## src/rtl/rr_token_arbiter.sv

```systemverilog
// ---------------------------------------------------------------------------
// rr_token_arbiter
//
// N-channel round-robin arbiter with a per-channel req/ack handshake in front
// of one shared resource. Idle channels are skipped, so a pending requester
// never waits on an empty slot. An optional hold limit forcibly reclaims the
// grant from a requester that keeps ack high for MAX_HOLD cycles; that
// requester is then masked until it drops req for at least one cycle.
//
// Ports
//   clk       : clock, all state updates on the rising edge
//   rst_n     : asynchronous, active-low reset
//   req       : [N-1:0] request per channel, held high until served
//   ack       : [N-1:0] one-hot (or zero) acknowledge, registered
//   sel       : [IDX_W-1:0] index of the granted channel, registered
//   sel_valid : high while a grant is in progress (READY or BUSY)
//   busy      : high in the BUSY state
//   timeout   : one-cycle pulse when a grant is forcibly reclaimed
// ---------------------------------------------------------------------------
module rr_token_arbiter #(
  parameter  int N        = 3,
  parameter  int MAX_HOLD = 0,
  localparam int IDX_W    = (N > 1) ? $clog2(N) : 1
) (
  input  logic             clk,
  input  logic             rst_n,
  input  logic [N-1:0]     req,
  output logic [N-1:0]     ack,
  output logic [IDX_W-1:0] sel,
  output logic             sel_valid,
  output logic             busy,
  output logic             timeout
);

  // Counter is kept at least one bit wide so the design elaborates with the
  // hold limit disabled; in that case it simply saturates and is ignored.
  localparam int HOLD_W = (MAX_HOLD > 0) ? $clog2(MAX_HOLD + 1) : 1;

  typedef enum logic [1:0] {
    IDLE  = 2'd0,
    READY = 2'd1,
    BUSY  = 2'd2
  } state_t;

  state_t              state_q;
  logic [IDX_W-1:0]    ptr_q;
  logic [IDX_W-1:0]    gidx_q;
  logic [HOLD_W-1:0]   hold_q;
  logic [N-1:0]        mask_q;
  logic [N-1:0]        ack_q;
  logic                sel_valid_q;
  logic                busy_q;
  logic                timeout_q;

  logic [N-1:0]        elig_d;
  logic [IDX_W-1:0]    pick_d;
  logic                found_d;
  int                  scan_k;
  logic                hold_lim_d;

  function automatic logic [N-1:0] onehot(input logic [IDX_W-1:0] idx);
    logic [N-1:0] v;
    v      = '0;
    v[idx] = 1'b1;
    return v;
  endfunction

  // Round-robin successor of a channel index, wrapping N-1 back to 0.
  function automatic logic [IDX_W-1:0] next_idx(input logic [IDX_W-1:0] idx);
    if (idx == IDX_W'(N - 1)) return '0;
    return idx + 1'b1;
  endfunction

  assign elig_d     = req & ~mask_q;
  assign hold_lim_d = (MAX_HOLD > 0) && (hold_q == HOLD_W'(MAX_HOLD - 1));

  // Scan ptr, ptr+1, ... wrapping mod N; the first eligible channel wins.
  always_comb begin
    found_d = 1'b0;
    pick_d  = '0;
    scan_k  = 0;
    for (int i = 0; i < N; i++) begin
      scan_k = int'(ptr_q) + i;
      if (scan_k >= N) scan_k = scan_k - N;
      if (!found_d && elig_d[scan_k]) begin
        found_d = 1'b1;
        pick_d  = IDX_W'(scan_k);
      end
    end
  end

  always_ff @(posedge clk or negedge rst_n) begin
    if (!rst_n) begin
      state_q     <= IDLE;
      ptr_q       <= '0;
      gidx_q      <= '0;
      hold_q      <= '0;
      mask_q      <= '0;
      ack_q       <= '0;
      sel_valid_q <= 1'b0;
      busy_q      <= 1'b0;
      timeout_q   <= 1'b0;
    end else begin
      timeout_q <= 1'b0;
      // Any channel seen with req low is released from the mask. A set below
      // only happens with req high, so the two never collide on one bit.
      mask_q    <= mask_q & req;

      case (state_q)
        IDLE: begin
          if (found_d) begin
            gidx_q      <= pick_d;
            sel_valid_q <= 1'b1;
            state_q     <= READY;
          end
        end

        // The grant is committed here regardless of req, so a requester
        // dropping req during READY still sees one cycle of ack.
        READY: begin
          ack_q   <= onehot(gidx_q);
          busy_q  <= 1'b1;
          hold_q  <= '0;
          state_q <= BUSY;
        end

        BUSY: begin
          if (!req[gidx_q] || hold_lim_d) begin
            ack_q       <= '0;
            sel_valid_q <= 1'b0;
            busy_q      <= 1'b0;
            ptr_q       <= next_idx(gidx_q);
            state_q     <= IDLE;
            if (req[gidx_q]) begin
              timeout_q      <= 1'b1;
              mask_q[gidx_q] <= 1'b1;
            end
          end else if (hold_q != {HOLD_W{1'b1}}) begin
            hold_q <= hold_q + 1'b1;
          end
        end

        default: begin
          ack_q       <= '0;
          sel_valid_q <= 1'b0;
          busy_q      <= 1'b0;
          state_q     <= IDLE;
        end
      endcase
    end
  end

  assign ack       = ack_q;
  assign sel       = gidx_q;
  assign sel_valid = sel_valid_q;
  assign busy      = busy_q;
  assign timeout   = timeout_q;

endmodule

```

## config.mk

```make
export PLATFORM = asap7
export DESIGN_NAME = rr_token_arbiter
export DESIGN_NICKNAME = d
export VERILOG_FILES = /design/src/rtl/rr_token_arbiter.sv
export SDC_FILE = /design/constraint.sdc
export NUM_CORES = 1
export LEC_CHECK = 0
export ABC_CLOCK_PERIOD_IN_PS = 150
export BUFFER_PORTS_ARGS = -buffer_cell BUFx2_ASAP7_75t_R
export CAP_MARGIN = 10
export CORE_MARGIN = 1
export CORE_UTILIZATION = 49
export CORNER = BC
export CTS_CLUSTER_SIZE = 28
export DETAILED_ROUTE_END_ITERATION = 8
export PLACE_DENSITY = 0.75
export SLEW_MARGIN = 20
export SYNTH_ARGS = -nofsm -noshare
export SYNTH_HDL_FRONTEND = slang
export SYNTH_SLANG_ARGS = --single-unit
```

## constraint.sdc

```tcl
# times in ps, capacitances in fF
create_clock -name clk -period 150 [get_ports clk]
set_clock_uncertainty 10 [all_clocks]
set_input_delay 15 -clock clk [delete_from_list [all_inputs] [get_ports clk]]
set_output_delay 15 -clock clk [all_outputs]
set_load 10 [all_outputs]
```

======== Word level (Yosys, flattened, before mapping) ========
Cells that the tools add are included.
cells by class
  $add $sub $neg .......................... 6
  magnitude comparators ................... 8
  equality and inequality tests ........... 5
  muxes and demuxes ....................... 36
  bitwise operators ....................... 6
  reductions and logical operators ........ 11
operators by type and width
  operator                                             count
  < comparator 32 x 4 -> 1 bit, second input constant  3
  two-way mux 32 bit                                   3
  two-way mux 1 bit                                    16
  two-way mux 2 bit                                    7
  case mux 3 bit (3 select lines)                      1
  binary-select mux 1 bit (select 2 bit)               4
  AND reduction 2 bit                                  4
  subtractor 3 x 2 -> 4 bit, second input constant     2
  bitwise AND 3 bit                                    2
  >= comparator 3 x 2 -> 1 bit, second input constant  2
  case mux 1 bit (3 select lines)                      2
  case mux 2 bit (3 select lines)                      1
  equality test 2 bit, second input constant           2
  != test 2 bit, second input constant                 2
  adder 2 x 1 -> 3 bit, second input constant          1
  adder 2 x 2 -> 3 bit, second input constant          1
  logical AND 1 bit                                    3
  < comparator 2 x 3 -> 1 bit, second input constant   1
  two-way mux 3 bit                                    1
  NOT 1 bit                                            3
  NOT 3 bit                                            1
  AND reduction 3 bit                                  1
  subtractor 2 x 2 -> 3 bit, second input constant     1
  adder 2 x 1 -> 2 bit, second input constant          1
  6 further kinds                                      7
storage, ports and cells
  bits in registers ....................... 14
  input bits .............................. 5
  output and inout bits ................... 8
  word-level logic and storage cells ...... 79

======== Longest topological paths before layout ========
Gate-level depths: netlist of the first run.
  depth in word-level cells ............... 14
  depth in mapped cells ................... 6
  mapped depth without buffers ............ 5

======== Worst setup path before layout of the first run ========
No wires, ideal clock.
  path kind ............................... register to register
  start point ............................. register gidx_q[0], in the netlist sel[0]
  end point ............................... register ack_q[0], in the netlist ack[0]
  library setup time ...................... 15.0 ps
  arrival ................................. 154.8 ps
  data required time ...................... 125.0 ps
  slack ................................... -29.8 ps
  cell stages (with the launch flop) ...... 6
  path buffers ............................ 0
  clock period less this slack ............ 179.8 ps
  path through ............................ DFFASRHQNx1 -> INVx2 -> AO21x1 -> AO21x2 -> OA21x2 -> AO32x1
between the ends
  longest elaborated chain between the ends .. 5
  elaborated cells on any way between the ends .. 10
  classes of those cells .................. order compare (2); eq/ne (1); mux (5); reduce/logical (2)
RTL lines
  element                                                                                                   line  source
  start, declared                                                                                           47    logic [IDX_W-1:0] gidx_q;
  start signal, assigned                                                                                    112   gidx_q <= pick_d;
  < comparator 2 x 3 -> 1 bit (not written as such) / >= comparator 2 x 1 -> 1 bit (equally long branches)  64    v[idx] = 1'b1;
  logical AND 1 bit (not written as such)                                                                   64
  two-way mux 1 bit (not written as such)                                                                   64
  demux 1 bit (select 2 bit)                                                                                64
  case mux 3 bit (3 select lines)                                                                           109   case (state_q)
  end signal, assigned                                                                                      121   ack_q <= onehot(gidx_q);
  end, declared                                                                                             50    logic [N-1:0] ack_q;
Several ways; a longest one is shown, not always the timed one. The select of a mux whose other input is x is not followed.
A chain may end at the register's enable or synchronous reset.

======== Worst setup path in the final report of the first run ========
  start point ............................. register ptr_q[1]
  end point ............................... register gidx_q[0], in the netlist sel[0]
between the ends
  longest elaborated chain between the ends .. 13
  elaborated cells on any way between the ends .. 31
  classes of those cells .................. add/sub (5); order compare (3); mux (18); reduce/logical (5)
RTL lines
  element                                                             line  source
  start, declared                                                     46    logic [IDX_W-1:0] ptr_q;
  start signal, assigned                                              132   ptr_q <= next_idx(gidx_q);
  branches (longest 13 deep; another with subtractor 3 x 2 -> 4 bit)  -
Several ways; the timed one is not identified. The select of a mux whose other input is x is not followed.

==> out/metrics.yaml, run 1 <==
io-pin-count: 13
critical_path.endpoint_type: "flip-flop"
achievable-frequency_mhz: 5957
clk_path_buf_depth: 2
synth-main-ff-cell: "DFFASRHQNx1"
grt_start_max_net_pins: 15
fp.dieW_um: 6.593
total_core_area_um2: 19.60
clk_root_buffer_cell: "BUFx2"
final_cells: 154
final-max-slew-violation-count: 0
hold_path.class: "input pin to flip-flop"
syn-instance-count: 74
final_hold_fails: 0
timing_worst_setup_path_type: "flip-flop to flip-flop"
synth-seq-cells: 14
cts_tree: "built"
detail_route.wl_per_cell_um: 1.442
violations: "setup timing"
row_count: 16
critPathMaxStageDelay_ps: 53
post-route-util: 0.7820
fillers: 94
dr_vias_cell: 5.734
die_height_um: 6.593
min_period_ps: 167.9
area_growth_syn_to_layout_pct: 48.24
setup_repair_after_global_routing_missed_its_margin: "true"
result_of_the_run: "complete, but fails checks"
sequential_cell_area_um2: 5.307
ys_async_sr_fraction: 1.000
multi_input_area_um2: 4.112
setup_tns_ps: -126.3
crit_arrival_ps: 176
gr-total-overflow: 0
fin_area_um2: 15.32
worst_pin_slew_ps: 45.30
max_cap_viols: 0
finalCritPeriodShare: 1.119
initialDrtViolationCount: 22
wirelength_um: 222
num-nets-final: 128
hpwl_um: 146.4
clkSlewWorstSetupHoldPaths_ps: 21
ir_worst_vdd_mv: 17.62
p_per_area_mw_per_mm2: 56570
worstPathMaxFanout: 4
fp.dieArea_um2: 43.47
worst_skew_pair.late_latency_ps: 32
clkSinkCount: 14
max_slew_margin: 0.8584
ys_warn_count: 1
cts-buffers-inserted: 3
seq_area_frac_synth: 0.5134
timing.critical_path.cells: "INVx1 > OAI21x1 > OA211x2 > OA211x2 > OAI22x1"
post_synth_num_cell_types: 24
gpl.final_weighted_congestion: 0.4898
dpl_cell_area_um2: 13.54
antenna_cells: 0
power.total_mw: 0.8668
critical_path_required_ps: 158
netlist_area_um2: 10.34
routed-via-count: 883
postLayoutSetupSlackWorst_ps: -17.87
postSynthAreaPerCell_um2: 0.1397
grt_usage: 0.06790
timing.critical_path.slowest_stage_cell: "DFFASRHQNx1"
number_of_global_route_vias_before_repair: 849
startpoint_type: "flip-flop"
grt_pass1_wl_um: 363
drt.antenna.violating_nets: 0
p_leak_nw: 7.721
reg2reg_slack_ps: -18
detail_route.first_pass.iterations: 2
critical_path.most_common_cell: "OA211x2"
setup_viol: 11
clock_tree.htree_level_count: 1
start_util: 0.5275
final.hold.worst_slack_ps: 2.091
detail_route.drc_violations: 0
place.detailed.instances: 140
dpl_worst_slack_ps: -16.11
placement.io_buffers: 11
drive_gt1_frac: 0.4590
## layout by cell type, fill, tap and decap left out, drive strengths merged
cell type,n
NOR2,1
OA21,2
OAI21,3
TIEHI,14
AND4,1
AND2,7
BUF,37
OR3,1
AO21,8
OR4,2
XNOR2,1
DFFASRHQN,14
AO32,3
INV,16
OAI22,1
OA211,4
AO22,1
OR2,1
TIELO,1
NAND2,2
AND3,2
## final timing paths
kind | from | end | depth (start not counted)
max | ptr_q[1]$_DFFE_PN0P_ | sel[0]$_DFFE_PN0P_ | 5
min | req[0] | ptr_q[0]$_DFFE_PN0P_ | 4
max reg2reg | ptr_q[1]$_DFFE_PN0P_ | sel[0]$_DFFE_PN0P_ | 5
min reg2reg | ack[0]$_DFFE_PN0P_ | ack[0]$_DFFE_PN0P_ | 2
max in group asynchronous | rst_n | mask_q[1]$_DFF_PN0_ | 4
min in group asynchronous | rst_n | state_q[1]$_DFFE_PN0P_ | 4
## worst max-delay path, delay by kind of cell (launching register included)
kind	cells	cell delay [ps]
AOI/OAI and AO/OA	4	74
DFF	1	53
buffers and inverters	1	16
## cells by family (layout without fill, tap and decap cells)
family	Yosys count	count (layout)	synth area share
buf+inv	18	53	0.08604
simple gates	17	17	0.1481
xor+xnor	1	1	0.01551
flops	14	14	0.5134
compound gates	22	22	0.2285
other cells	2	15	0.008463
## timing repair
| item | CTS | global route |
|---|---|---|
| hold buffers | 7 | 0 |
| endpoints found under the setup margin | 12 | 12 |
| gates resized for setup | 11 | 3 |
| setup buffers | 3 | 0 |
| pin swaps | 11 | 3 |
| endpoints found under the hold margin | 19 | 0 |
## final cells by class
type                            count  area share
Tie cell                           15     0.04282
Timing Repair Buffer               33      0.2074
Tap cell                           32     0.06089
Inverter                           16     0.04853
Multi-Input combinational cell     40      0.2683
Sequential cell                    14      0.3463
Clock buffer                        4     0.02569
## registers in the layout (all words and copies together) (netlist names)
signal     cells
sel_valid      1
busy           1
sel            2
state_q        2
mask_q         3
ack            3
ptr_q          2
## per-layer routing
metal,GRT usage,routed length [µm],vias up
M6,0,0,0
M1,-,-,325
M2,0.1286,70,476
M4,0.02475,25,12
M5,0.03245,10,0
M3,0.1452,116,70
M7,0,0,-
## synthesized netlist by cell type (2+ instances only)
library cell	count	area share
DFFASRHQNx1	14	0.51
INVx1	14	0.059
AND2x2	7	0.059
AO21x1	7	0.059
OA211x2	4	0.045
AO32x1	3	0.034
OAI21x1	3	0.034
AND3x1	2	0.017
INVx2	2	0.011
NAND2x1	2	0.017
OA21x2	2	0.020
OR4x1	2	0.020
## where the power goes
group          internal (mW)  switching, mW  total, mW
Combinational          0.261          0.282      0.543
Sequential             0.186         0.0335      0.220
Clock                 0.0568         0.0472      0.104
Total                  0.504          0.363      0.867
Power figures use the tool's default switching activity.
==> run 2, diff against run 1 <==
--- a/config.mk
+++ b/config.mk
@@ -8,7 +8,7 @@
 export ABC_CLOCK_PERIOD_IN_PS = 150
 export BUFFER_PORTS_ARGS = -buffer_cell BUFx2_ASAP7_75t_R
 export CAP_MARGIN = 10
-export CORE_MARGIN = 1
+export CORE_MARGIN = 1.5
 export CORE_UTILIZATION = 49
 export CORNER = BC
 export CTS_CLUSTER_SIZE = 28
==> out/metrics.yaml, run 2 (same netlist as run 1, synthesis figures left out) <==
cts-buffers-inserted: 3  # unchanged
clock_tree.htree_level_count: 1  # unchanged
layout.cells.most_common: "BUFx2"
min_period_ps: 166.8  # -1.036 ps
fp.dieW_um: 7.593  # +15%
switching_share: 0.4154  # -0.003121
wirelength_um: 207  # -6.8%
dpl_worst_slack_ps: -15.32  # +0.7925 ps
depth_of_the_worst_register_to_register_path: 6  # +1
final-max-slew-violation-count: 0  # unchanged
max_slew_margin: 0.8597  # +0.001245
dr_vias_cell: 5.484  # -4.4%
finalCritPeriodShare: 1.112  # -0.006903
io-pin-count: 13  # unchanged
placement.io_buffers: 11  # unchanged
row_count: 16  # unchanged
clkSlewWorstSetupHoldPaths_ps: 18  # -3 ps
switchingPower_mw: 0.3589  # -1.1%
routed-via-count: 839  # -5.0%
clkSinkCount: 14  # unchanged
critical_path_required_ps: 158  # about the same
grt_pass1_wl_um: 360  # -0.83%
postLayoutSetupSlackWorst_ps: -16.83  # +1.036 ps
gr-total-overflow: 0  # unchanged
cell_count_of_the_worst_hold_path: 3  # -1
fp.dieArea_um2: 57.65  # +33%
initialDrtViolationCount: 19  # -14%
result_of_the_run: "complete, but fails checks"
worstPathMaxFanout: 4  # unchanged
grt.m3_usage: 0.1054  # -0.03980
most_frequent_cells_in_the_layout: "BUFx2 (19), INVx1 (14), DFFASRHQNx1 (14), TIEHIx1 (14), BUFx3 (10)"
max_cap_viols: 0  # unchanged
clk_path_buf_depth: 2  # unchanged
dpl_cell_area_um2: 13.54  # unchanged
num-nets-final: 127  # -0.78%
busiest_layer_in_global_routing: "M3"
achievable-frequency_mhz: 5994  # +0.62%
violations: "setup timing"
startpoint_type: "flip-flop"
global_route.usage.m4: 0.01566  # -0.009094
antenna_cells: 0  # unchanged
worst_pin_slew_ps: 44.90  # -0.3983 ps
p_leak_nw: 7.697  # -0.31%
drt.antenna.violating_nets: 0  # unchanged
final_hold_fails: 0  # unchanged
worst_skew_pair.late_latency_ps: 31  # about the same
place.detailed.instances: 140  # unchanged
timing_worst_setup_path_type: "flip-flop to flip-flop"
die_height_um: 7.593  # +15%
detail_route.first_pass.iterations: 2  # unchanged
final_cells: 153  # -0.65%
ir_worst_vdd_mv: 16.62  # -5.7%
area_growth_syn_to_layout_pct: 47.96
start_util: 0.5275  # unchanged
clk_root_buffer_cell: "BUFx2"
gr-usage-m2: 0.09276  # -0.03587
cts_tree: "built"
share_clk_of_total_power: 0.118  # -0.002
power.total_mw: 0.8639  # -0.34%
share_of_total_power_in_combinational_logic: 0.627  # about the same
crit_arrival_ps: 175  # about the same
detail_route.drc_violations: 0  # unchanged
detail_route.wl_per_cell_um: 1.353  # -6.1%
setup_viol: 11  # unchanged
grt_start_max_net_pins: 15  # unchanged
critical_path.endpoint_type: "flip-flop"
setup_repair_after_global_routing_missed_its_margin: "true"
number_of_global_route_vias_before_repair: 834  # -1.8%
hold_path.class: "input pin to flip-flop"
p_per_area_mw_per_mm2: 56480  # -0.15%
share_seq_of_total_power: 0.255  # +0.002
hpwl_um: 147.4  # +0.68%
drive_gt1_frac: 0.4545  # -0.004471
fin_area_um2: 15.29  # -0.19%
grt_usage: 0.04737  # -0.02053
gpl.final_weighted_congestion: 0.4988  # +1.8%
setup_tns_ps: -128.2  # -1.832 ps
intPower_mw: 0.5050  # +0.20%
total_core_area_um2: 19.60  # unchanged
## run 2: cell types whose count changed in the layout (fill, tap and decap cells not counted), sizes merged
cell / delta
BUF: -1
## run 2: timing repair
action,in CTS,in global routing
endpoints found under the hold margin,19,0
endpoints found under the setup margin,12,12
hold buffers,7,0
setup buffers,2,0
pin swaps,10,0
resized for setup,11,3
## run 2: metrics by stage
| stage | util | hold slack [ps] |
|---|---|---|
| floorplan | - | -11.90 |
| global placement | 0.6912 | 9.575 |
| detailed placement | 0.6912 | 9.748 |
| CTS | 0.7716 | 1.120 |
| global route | 0.7805 | 1.210 |
| finish | 0.7805 | 1.922 |
## run 2: worst max-delay path: stages (launching register included)
cell and delay [ps]:
DFFASRHQNx1 48, BUFx3 19, INVx3 6, AO21x1 13
AO21x2 18, OA21x2 19, AO32x1 19
## run 2: layer usage
metal	wire, µm	vias up
M2	73	459
M6	0	0
M4	16	10
M3	113	47
M5	3	0
M1	-	323
M7	0	-
## run 2: path summary, 6_finish.rpt
kind / start / endpoint / slack (ps)
hold / removal: req[1] / mask_q[1]$_DFF_PN0_ / 2
setup / recovery: sel[0]$_DFFE_PN0P_ / ack[1]$_DFFE_PN0P_ / -17
min in group asynchronous: rst_n / ack[0]$_DFFE_PN0P_ / 11
max in group asynchronous: rst_n / sel[0]$_DFFE_PN0P_ / 108
hold reg to reg: ack[0]$_DFFE_PN0P_ / ack[0]$_DFFE_PN0P_ / 36
setup reg to reg: sel[0]$_DFFE_PN0P_ / ack[1]$_DFFE_PN0P_ / -17
## run 2: power groups by stage
stage | Sequential, mW | Clock (mW) | Combinational (mW)
final | 0.220 | 0.102 | 0.542
after global placement | 0.228 | 0 | 0.448
after global routing | 0.223 | 0.108 | 0.556
after floorplan | 0.232 | 0 | 0.334
after detailed placement | 0.230 | 0 | 0.450
after CTS | 0.220 | 0.103 | 0.524
## run 2: layout make-up
cell class / count / area (µm²)
inverters: 16 / 0.7436
well taps: 32 / 0.9331
fillers: 79 / 4.301
clock buffers: 4 / 0.3937
flip-flops and latches: 14 / 5.307
tie cells: 15 / 0.6561
multi-input cells: 40 / 4.112
repair buffers: 32 / 3.149
==> run 3, diff against run 2 <==
--- a/config.mk
+++ b/config.mk
@@ -13,6 +13,7 @@
 export CORNER = BC
 export CTS_CLUSTER_SIZE = 28
 export DETAILED_ROUTE_END_ITERATION = 8
+export MAX_ROUTING_LAYER = M5
 export PLACE_DENSITY = 0.75
 export SLEW_MARGIN = 20
 export SYNTH_ARGS = -nofsm -noshare
==> out/metrics.yaml, run 3 (same netlist as run 1, synthesis figures left out) <==
dpl_worst_slack_ps: -15.61  # -0.2966 ps
fp.dieArea_um2: 57.65  # unchanged
critical_path.endpoint_type: "flip-flop"
dpl_cell_area_um2: 13.54  # unchanged
gpl.final_weighted_congestion: 0.5054  # +1.3%
startpoint_type: "flip-flop"
most_frequent_cells_in_the_layout: "BUFx2 (19), INVx1 (14), DFFASRHQNx1 (14), TIEHIx1 (14), BUFx3 (11)"
wirelength_um: 220  # +6.3%
p_leak_nw: 7.578  # -1.5%
hold_path.class: "input pin to flip-flop"
detail_route.drc_violations: 0  # unchanged
layout.cells.most_common: "BUFx2"
clkSlewWorstSetupHoldPaths_ps: 18  # about the same
post-route-util: 0.7746  # -0.005952
reg2reg_slack_ps: -17  # about the same
dr_vias_cell: 5.516  # +0.60%
drive_gt1_frac: 0.4545  # unchanged
max_slew_margin: 0.8554  # -0.004304
crit_arrival_ps: 174  # about the same
clk_root_buffer_cell: "BUFx2"
critical_path_required_ps: 158  # about the same
depth_of_the_worst_register_to_register_path: 5  # -1
total_core_area_um2: 19.60  # unchanged
worst_pin_slew_ps: 46.28  # +1.377 ps
clkSinkCount: 14  # unchanged
hold_path.startpoint: "req[1]"
fp.dieW_um: 7.593  # unchanged
final_hold_fails: 0  # unchanged
worst_skew_pair.late_latency_ps: 31  # about the same
start_util: 0.5275  # unchanged
area_growth_syn_to_layout_pct: 46.83
routed-via-count: 844  # +0.60%
cts-buffers-inserted: 3  # unchanged
p_per_area_mw_per_mm2: 54980  # -2.7%
fillers: 87  # +10%
power.total_mw: 0.8345  # -3.4%
result_of_the_run: "complete, but fails checks"
grt_start_max_net_pins: 15  # unchanged
ir_worst_vdd_mv: 16.83  # +1.3%
grt_usage: 0.06345  # +0.01608
placement.io_buffers: 11  # unchanged
drt.antenna.violating_nets: 0  # unchanged
setup_repair_after_global_routing_missed_its_margin: "true"
io-pin-count: 13  # unchanged
initialDrtViolationCount: 16  # -3
number_of_global_route_vias_before_repair: 806  # -3.4%
postLayoutSetupSlackWorst_ps: -16.75  # +0.08730 ps
cell_count_of_the_worst_hold_path: 3  # unchanged
finalCritPeriodShare: 1.112  # about the same
max_cap_viols: 0  # unchanged
final_cells: 153  # unchanged
fin_area_um2: 15.18  # -0.76%
clk_path_buf_depth: 2  # unchanged
worstPathMaxFanout: 4  # unchanged
detail_route.first_pass.iterations: 3  # +1
antenna_cells: 0  # unchanged
grt_pass1_wl_um: 354  # -1.7%
final.hold.worst_slack_ps: 2.021  # +0.09944 ps
place.detailed.instances: 140  # unchanged
final-max-slew-violation-count: 0  # unchanged
worst_r2r_startpoint: "ptr_q[1]$_DFFE_PN0P_"
achievable-frequency_mhz: 5997  # about the same
whs_endpoint: "mask_q[1]$_DFF_PN0_"
min_period_ps: 166.7  # -0.08730 ps
clock_tree.htree_level_count: 1  # unchanged
gr-total-overflow: 0  # unchanged
die_height_um: 7.593  # unchanged
setup_viol: 11  # unchanged
r2r-end: "sel[0]$_DFFE_PN0P_"
row_count: 16  # unchanged
violations: "setup timing"
num-nets-final: 128  # +0.79%
hpwl_um: 146.4  # -0.68%
detail_route.wl_per_cell_um: 1.438  # +6.3%
cts_tree: "built"
setup_tns_ps: -114.2  # +13.94 ps
timing_worst_setup_path_type: "flip-flop to flip-flop"
-- run 3: how the worst max path moves through the flow --
stage,startpoint,endpoint,slack (ps),cells after the start
detailed placement,ptr_q[1]$_DFFE_PN0P_,sel[0]$_DFFE_PN0P_,-16,5
floorplan,sel[0]$_DFFE_PN0P_,ack[0]$_DFFE_PN0P_,-26,5
finish,ptr_q[1]$_DFFE_PN0P_,sel[0]$_DFFE_PN0P_,-17,5
global placement,ptr_q[1]$_DFFE_PN0P_,sel[0]$_DFFE_PN0P_,-12,5
CTS,sel[0]$_DFFE_PN0P_,ack[1]$_DFFE_PN0P_,-14,6
global route,ptr_q[1]$_DFFE_PN0P_,sel[0]$_DFFE_PN0P_,-19,5
-- run 3: area by class of cell --
type	count	area, µm²	area share
Inverter	16	0.7436	0.04899
Clock buffer	3	0.2187	0.01441
Tap cell	32	0.9331	0.06148
Multi-Input combinational cell	40	4.112	0.2709
Sequential cell	14	5.307	0.3497
Tie cell	15	0.6561	0.04323
Timing Repair Buffer	33	3.208	0.2113
-- run 3: power breakdown --
group	switching, mW	total [mW]	internal, mW
Combinational	0.281	0.543	0.262
Sequential	0.0341	0.220	0.186
Clock	0.0436	0.0708	0.0272
Total	0.359	0.835	0.476
-- run 3: critical path, cell delays in order (launching register included) --
cell	delay (ps)
DFFASRHQNx1	54
INVx1	15
OAI21x1	10
OA211x2	27
OA211x2	27
OAI22x1	11
-- run 3: per-layer routing --
metal,global-route usage,vias up,wire (µm)
M2,0.09472,458,76
M4,0.01566,10,17
M7,-,-,0
M3,0.1054,52,120
M1,-,324,-
M6,-,0,0
M5,0.02026,0,5
-- run 3: what timing repair did --
| item | CTS | global route |
|---|---|---|
| hold buffers | 7 | 0 |
| pin swaps | 10 | 0 |
| hold endpoints to repair | 19 | 0 |
| setup endpoints to repair | 11 | 12 |
| setup buffers | 2 | 1 |
| resized for setup | 10 | 3 |
